$ cat src/rtl/vga_sprite_addr_gen.sv
// vga_sprite_addr_gen: per-pixel background/sprite address generator for a 640x480 scan
// Ports:
//   clock, reset               clock, asynchronous active-high reset
//   frame_start                one-cycle pulse: rewind to (0,0), latch scene inputs
//   pixel_valid                advance-one-pixel strobe
//   game_state                 0 title, 1 playing, 2 game over, 3 as title
//   bird_x/y, pipeN_x/gap      scene positions (latched at frame_start)
//   score_bcd                  two BCD score digits (latched at frame_start)
//   oaddress                   background address y*640+x
//   address, mask              sprite address and sprite select
//   out_valid                  one-cycle strobe, one cycle after each accepted pixel
module vga_sprite_addr_gen #(
   parameter int BIRD_W  = 64,
   parameter int BIRD_H  = 32,
   parameter int PIPE_W  = 80,
   parameter int GAP     = 120,
   parameter int DIGIT_W = 24,
   parameter int DIGIT_H = 32,
   parameter int SCORE_X = 296,
   parameter int SCORE_Y = 40,
   parameter int GG_X    = 220,
   parameter int GG_Y    = 180,
   parameter int GG_W    = 200,
   parameter int GG_H    = 60,
   parameter int TI_X    = 200,
   parameter int TI_Y    = 100,
   parameter int TI_W    = 240,
   parameter int TI_H    = 80
) (
   input  logic        clock,
   input  logic        reset,
   input  logic        frame_start,
   input  logic        pixel_valid,
   input  logic [1:0]  game_state,
   input  logic [9:0]  bird_x,
   input  logic [8:0]  bird_y,
   input  logic [9:0]  pipe0_x,
   input  logic [9:0]  pipe1_x,
   input  logic [8:0]  pipe0_gap,
   input  logic [8:0]  pipe1_gap,
   input  logic [7:0]  score_bcd,
   output logic [18:0] oaddress,
   output logic [18:0] address,
   output logic [2:0]  mask,
   output logic        out_valid
);
   typedef enum logic [1:0] {IDLE, ACTIVE, DONE} state_t;
   state_t state_q, state_d;
   logic [9:0]  x, bx, p0x, p1x;
   logic [8:0]  y, by, p0g, p1g;
   logic [7:0]  sc;
   logic [1:0]  st;
   logic [10:0] xe, ye, sx, col;
   logic [3:0]  digit;
   logic        accept, last, bird_hit, p0_hit, p1_hit, pipe_hit, num_hit, gg_hit, ti_hit;
   logic [18:0] oa, bird_a, p0_a, p1_a, pipe_a, num_a, gg_a, ti_a, a_d;
   logic [2:0]  m_d;
   // frame_start wins over a coincident pixel_valid, which is dropped
   assign accept = state_q == ACTIVE && pixel_valid && !frame_start;
   assign last   = x == 10'd639 && y == 9'd479;
   assign xe = {1'b0, x};
   assign ye = {2'b0, y};
   // all range checks at 11 bits so sprites near the right/bottom edge clip instead of wrapping
   assign bird_hit = xe >= {1'b0, bx} && xe < {1'b0, bx} + 11'(BIRD_W) &&
                     ye >= {2'b0, by} && ye < {2'b0, by} + 11'(BIRD_H);
   assign p0_hit = xe >= {1'b0, p0x} && xe < {1'b0, p0x} + 11'(PIPE_W) &&
                   !(ye >= {2'b0, p0g} && ye < {2'b0, p0g} + 11'(GAP));
   assign p1_hit = xe >= {1'b0, p1x} && xe < {1'b0, p1x} + 11'(PIPE_W) &&
                   !(ye >= {2'b0, p1g} && ye < {2'b0, p1g} + 11'(GAP));
   assign pipe_hit = p0_hit || p1_hit;
   assign sx    = xe - 11'(SCORE_X);
   assign digit = sx >= 11'(DIGIT_W) ? sc[3:0] : sc[7:4];
   assign col   = sx >= 11'(DIGIT_W) ? sx - 11'(DIGIT_W) : sx;
   assign num_hit = ye >= 11'(SCORE_Y) && ye < 11'(SCORE_Y + DIGIT_H) &&
                    xe >= 11'(SCORE_X) && xe < 11'(SCORE_X + 2 * DIGIT_W) && digit <= 4'd9;
   assign gg_hit = xe >= 11'(GG_X) && xe < 11'(GG_X + GG_W) && ye >= 11'(GG_Y) && ye < 11'(GG_Y + GG_H);
   assign ti_hit = xe >= 11'(TI_X) && xe < 11'(TI_X + TI_W) && ye >= 11'(TI_Y) && ye < 11'(TI_Y + TI_H);
   assign oa     = 19'(y) * 19'd640 + 19'(x);
   assign bird_a = 19'(y - by) * 19'(BIRD_W) + 19'(x - bx);
   assign p0_a   = 19'(y) * 19'(PIPE_W) + 19'(x - p0x);
   assign p1_a   = 19'(y) * 19'(PIPE_W) + 19'(x - p1x);
   assign pipe_a = p0_hit ? p0_a : p1_a;
   // digit sheet holds all ten glyphs side by side, one row of 10*DIGIT_W pixels per line
   assign num_a  = 19'(ye - 11'(SCORE_Y)) * 19'(10 * DIGIT_W) + 19'(digit) * 19'(DIGIT_W) + 19'(col);
   assign gg_a   = 19'(ye - 11'(GG_Y)) * 19'(GG_W) + 19'(xe - 11'(GG_X));
   assign ti_a   = 19'(ye - 11'(TI_Y)) * 19'(TI_W) + 19'(xe - 11'(TI_X));
   always_comb begin
      state_d = state_q;
      if (frame_start)
         state_d = ACTIVE;
      else if (accept && last)
         state_d = DONE;
   end
   always_comb begin
      m_d = 3'd0;
      a_d = oa;
      if (st == 2'd1) begin
         if (bird_hit) begin m_d = 3'd1; a_d = bird_a; end
         else if (num_hit) begin m_d = 3'd3; a_d = num_a; end
         else if (pipe_hit) begin m_d = 3'd2; a_d = pipe_a; end
      end else if (st == 2'd2) begin
         if (gg_hit) begin m_d = 3'd4; a_d = gg_a; end
         else if (num_hit) begin m_d = 3'd3; a_d = num_a; end
         else if (bird_hit) begin m_d = 3'd1; a_d = bird_a; end
         else if (pipe_hit) begin m_d = 3'd2; a_d = pipe_a; end
      end else begin
         if (ti_hit) begin m_d = 3'd5; a_d = ti_a; end
         else if (bird_hit) begin m_d = 3'd1; a_d = bird_a; end
      end
   end
   always_ff @(posedge clock or posedge reset) begin
      if (reset) begin
         state_q   <= IDLE;
         x         <= '0;
         y         <= '0;
         bx        <= '0;
         by        <= '0;
         p0x       <= '0;
         p1x       <= '0;
         p0g       <= '0;
         p1g       <= '0;
         sc        <= '0;
         st        <= '0;
         oaddress  <= '0;
         address   <= '0;
         mask      <= '0;
         out_valid <= 1'b0;
      end else begin
         state_q   <= state_d;
         out_valid <= accept;
         if (frame_start) begin
            x   <= '0;
            y   <= '0;
            bx  <= bird_x;
            by  <= bird_y;
            p0x <= pipe0_x;
            p1x <= pipe1_x;
            p0g <= pipe0_gap;
            p1g <= pipe1_gap;
            sc  <= score_bcd;
            st  <= game_state;
         end else if (accept) begin
            oaddress <= oa;
            address  <= a_d;
            mask     <= m_d;
            x        <= x == 10'd639 ? 10'd0 : x + 10'd1;
            y        <= x != 10'd639 ? y : (y == 9'd479 ? 9'd0 : y + 9'd1);
         end
      end
   end
endmodule

$ cat config.mk
export PLATFORM = ihp-sg13g2
export DESIGN_NAME = vga_sprite_addr_gen
export DESIGN_NICKNAME = d
export VERILOG_FILES = /design/src/rtl/vga_sprite_addr_gen.sv
export SDC_FILE = /design/constraint.sdc
export NUM_CORES = 1
export LEC_CHECK = 0
export BUFFER_PORTS_ARGS = -buffer_cell sg13g2_buf_2
export CAP_MARGIN = 15
export CORE_MARGIN = 25
export CORE_UTILIZATION = 58
export DETAILED_ROUTE_END_ITERATION = 10
export GPL_TIMING_DRIVEN = 0
export HOLD_SLACK_MARGIN = 0.02
export PLACE_DENSITY = 0.86
export SYNTH_ARGS = -nofsm -noshare
export SYNTH_HDL_FRONTEND = slang
export SYNTH_SLANG_ARGS = --single-unit
$ cat constraint.sdc
create_clock -name clock -period 3.1 [get_ports clock]
set_input_delay 0.775 -clock clock [delete_from_list [all_inputs] [get_ports clock]]
set_output_delay 0.775 -clock clock [all_outputs]
set_load 0.05 [all_outputs]
==> flow_summary.ini <==
[worst_setup_path]
r2r_slack_ns = 0.05
path_cells = buf_4, buf_2, or2_1, buf_4, or3_1, buf_4, buf_4, buf_2, nor3_2, nor2_1, xnor2_1, a21o_1, a221oi_1, a221oi_1, buf_2, o21ai_1, a221oi_1, xor2_1, a22oi_1, a21o_1, a22oi_1
critPathSlowestCell = a221oi_1
slowest_delay_ns = 0.26
r2r-end = address[11]
cp_data_arrival_time_ns = 3.30
reg2reg_depth = 21
crit_path_frequent_cell = buf_4
startpoint_type = flop
path_class = flop to flop
cp_max_fo = 8
r2r_start = x[6]
worstSetupEndpointType = flop
critPathRequiredTime_ns = 3.35

[power_and_ir_drop]
vdd_drop_max_mv = 6.96
leakage_uw = 1.15
power_density_nw_per_um2 = 175

[place]
port_buffers = 111
dp.cells = 2500
dpl-instance-area_sq_um = 29700
place_congestion = 0.589
pre_cts_ws_ns = -0.899
dp_hpwl_mm = 67.3

[sta]
whs_ns = 0.281
max_slew_margin_pct = 83.3
setup_tns_ns = 0
post-route-period-util_pct = 98.3
tightest_slew_ns = 0.418
finalHoldViolCount = 0
slew_viol_final = 0
setup_violations = 0
fin_ws_ns = 0.0536
fmax_mhz = 328
finalClockSkew_ns = 0.0104
drv_fanout = 1
fin_crit_ns = 3.05

[floorplanning]
die_area_sq_um = 71800
taps = 0
core.rowCount = 57
core_region_area_sq_um = 46800
initial_core_util_pct = 58.8
ios = 113
die_w_microns = 268
die_h_microns = 268

[run]
maxCapViolCount = 0

[min_path]
min_path_type = flop to flop
hp-start = oaddress[2]
hold_depth = 2
hold_path_end = oaddress[2]

[synth]
synth_area_sq_um = 27500
postSynthAreaPerCell_sq_um = 12.4
yosys_warnings = 1
yosys-mux-area-fraction_pct = 5.68
synth_sequential_area_ratio_pct = 23.1
yosys.area_share.simple_pct = 27.1
synth_nets = 2297
synth_compound_area_share_pct = 21.4
synth-xor-area-share_pct = 11.7
synth_cells = 2226
synth_comb_area_leader = simple AND/OR/NAND/NOR gates
ys_types = 40
synth_flop_cell = dfrbpq_1
ys_ff_latch = 130

[route]
drt_iter0_drc = 2243
top_layer_used = Metal5
wl_metal4_mm = 14.6
postRouteWirelength_mm = 85.3
antenna_left = 0
drt-metal2-wl_mm = 34.4
viasPerCell = 7.31
drcViolationCount = 0
drtPass1Iterations = 5
vias = 18900
wl_per_cell_microns = 32.9
wl_metal3_mm = 35.0

[clocking]
clk_latency_ns = 0.38
cts_root_buf = buf_8
path_clk_slew_ns = 0.03
clock_path_buffers = 3
htree_num_levels = 5
cts_sinks = 130
cts_tree = done
cts_inserted_buffers = 49

[cells_and_area]
drive_gt1_share_pct = 16.2
multiInputGateArea_sq_um = 18300
antenna_cells = 0
seq_area_sq_um = 6370
n_fill_cell = 2314
area_growth_pct = 16.5
final_common_cell = buf_1
nets = 2661
stdcell_area_sq_um = 32100
layout_common_cells = buf_1 (262), o21ai_1 (256), buf_2 (228)
stdcell_count = 2590

[global_routing]
globalRouteOverflowTotal = 0
grt_antenna_before_repair = 0
grt_use_total_pct = 15.0
grt_max_degree = 17
grt_pass1_vias = 17100
grt_pass1_wl_mm = 125

[status]
status = complete, but fails checks
violations = fanout limit
[per-stage QoR]
| step | total power [uW] | util, % |
|---|---|---|
| detailed placement | 3310 | 63.5 |
| global placement | 3260 | 60.9 |
| floorplan | 3040 | - |
| global route | 5740 | 68.5 |
| CTS | 5550 | 67.1 |
| finish | 5600 | 68.5 |
[sequential cells by signal (all words and copies together), names as in the netlist, 3 cells and up]
name	cells
oaddress	19
bx	10
p0x	10
x	10
y	9
p1g	9
address	19
p1x	10
by	9
sc	8
p0g	9
mask	3
[worst max-delay path by stage]
stage | start | to | slack (ns) | cells past startpoint
after floorplan | frame_start | y[7] | 0.49 | 19
final | x[6] | address[11] | 0.05 | 21
after global routing | x[0] | address[10] | -0.04 | 29
after CTS | y[5] | address[2] | 0.0009 | 24
after detailed placement | frame_start | y[7] | -0.90 | 21
after global placement | frame_start | y[7] | -0.54 | 19
[repair_timing]
item | in CTS | in global routing
setup buffers | 9 | 31
endpoints found under the hold margin | 0 | 0
hold buffers | 0 | 0
endpoints found under the setup margin | 37 | 27
pin swaps | 13 | 41
resized for setup | 46 | 85
[metal layers]
| metal | track usage, % | vias up |
|---|---|---|
| Metal4 | 3.38 | 164 |
| Metal5 | 0.114 | - |
| Metal3 | 22.5 | 1952 |
| Metal1 | - | 8425 |
| Metal2 | 35.6 | 8390 |
[cell usage after synthesis (3+ instances only)]
library cell / n / area [sq um]
o21ai_1: 256 / 2320
nand2_1: 222 / 1610
nor2_1: 209 / 1520
xnor2_1: 170 / 2470
a21oi_1: 158 / 1430
buf_1: 134 / 973
dfrbpq_1: 130 / 6370
mux2_1: 83 / 1510
nand3_1: 76 / 689
buf_2: 73 / 662
inv_1: 70 / 381
nor3_1: 69 / 626
a221oi_1: 64 / 929
a22oi_1: 61 / 662
nand2b_1: 60 / 544
nor2b_1: 56 / 508
xor2_1: 52 / 755
buf_4: 51 / 740
a21o_1: 39 / 495
and2_1: 32 / 290
or2_1: 28 / 254
nand4_1: 22 / 240
and3_1: 20 / 254
nor4_1: 18 / 196
nand3b_1: 14 / 178
buf_8: 10 / 236
and4_1: 9 / 131
or4_1: 9 / 131
nand2_2: 4 / 43.5
nor2_2: 4 / 43.5
or3_1: 4 / 50.8
a21oi_2: 3 / 43.5
inv_2: 3 / 21.8
nor2b_2: 3 / 38.1
nor3_2: 3 / 49.0
[logic make-up (layout without fill, tap and decap cells)]
kind of cell           count (synthesis)  count (layout)
AND/OR/NAND/NOR                      866             866
AO/OA/AOI/OAI                        581             581
buffers and inverters                342             706
XOR/XNOR                             222             222
flip-flops                           130             130
multiplexers                          85              85
[critical path, delay by kind of cell, from the launching register on]
family	cells	cell delay [ns]
XOR/XNOR	2	0.33
flip-flops	1	0.17
buffers and inverters	7	0.75
AO/OA/AOI/OAI	8	1.10
AND/OR/NAND/NOR	4	0.56
[report_power, final]
group | switching (uW) | total (uW) | internal, uW
clock network | 723 | 2260 | 1530
logic | 559 | 909 | 350
registers | 40.9 | 2430 | 2390
total | 1320 | 5600 | 4270
[cell type report]
class                      instances  share of cell area, %
multi-input combinational       1754                   57.0
sequential                       130                   19.9
timing repair buffer             314                   8.79
buffer                           267                   8.28
clock buffer                      49                   4.69
inverter                          74                   1.34
clock inverter                     2                 0.0339
Power figures use the tool's default switching activity.
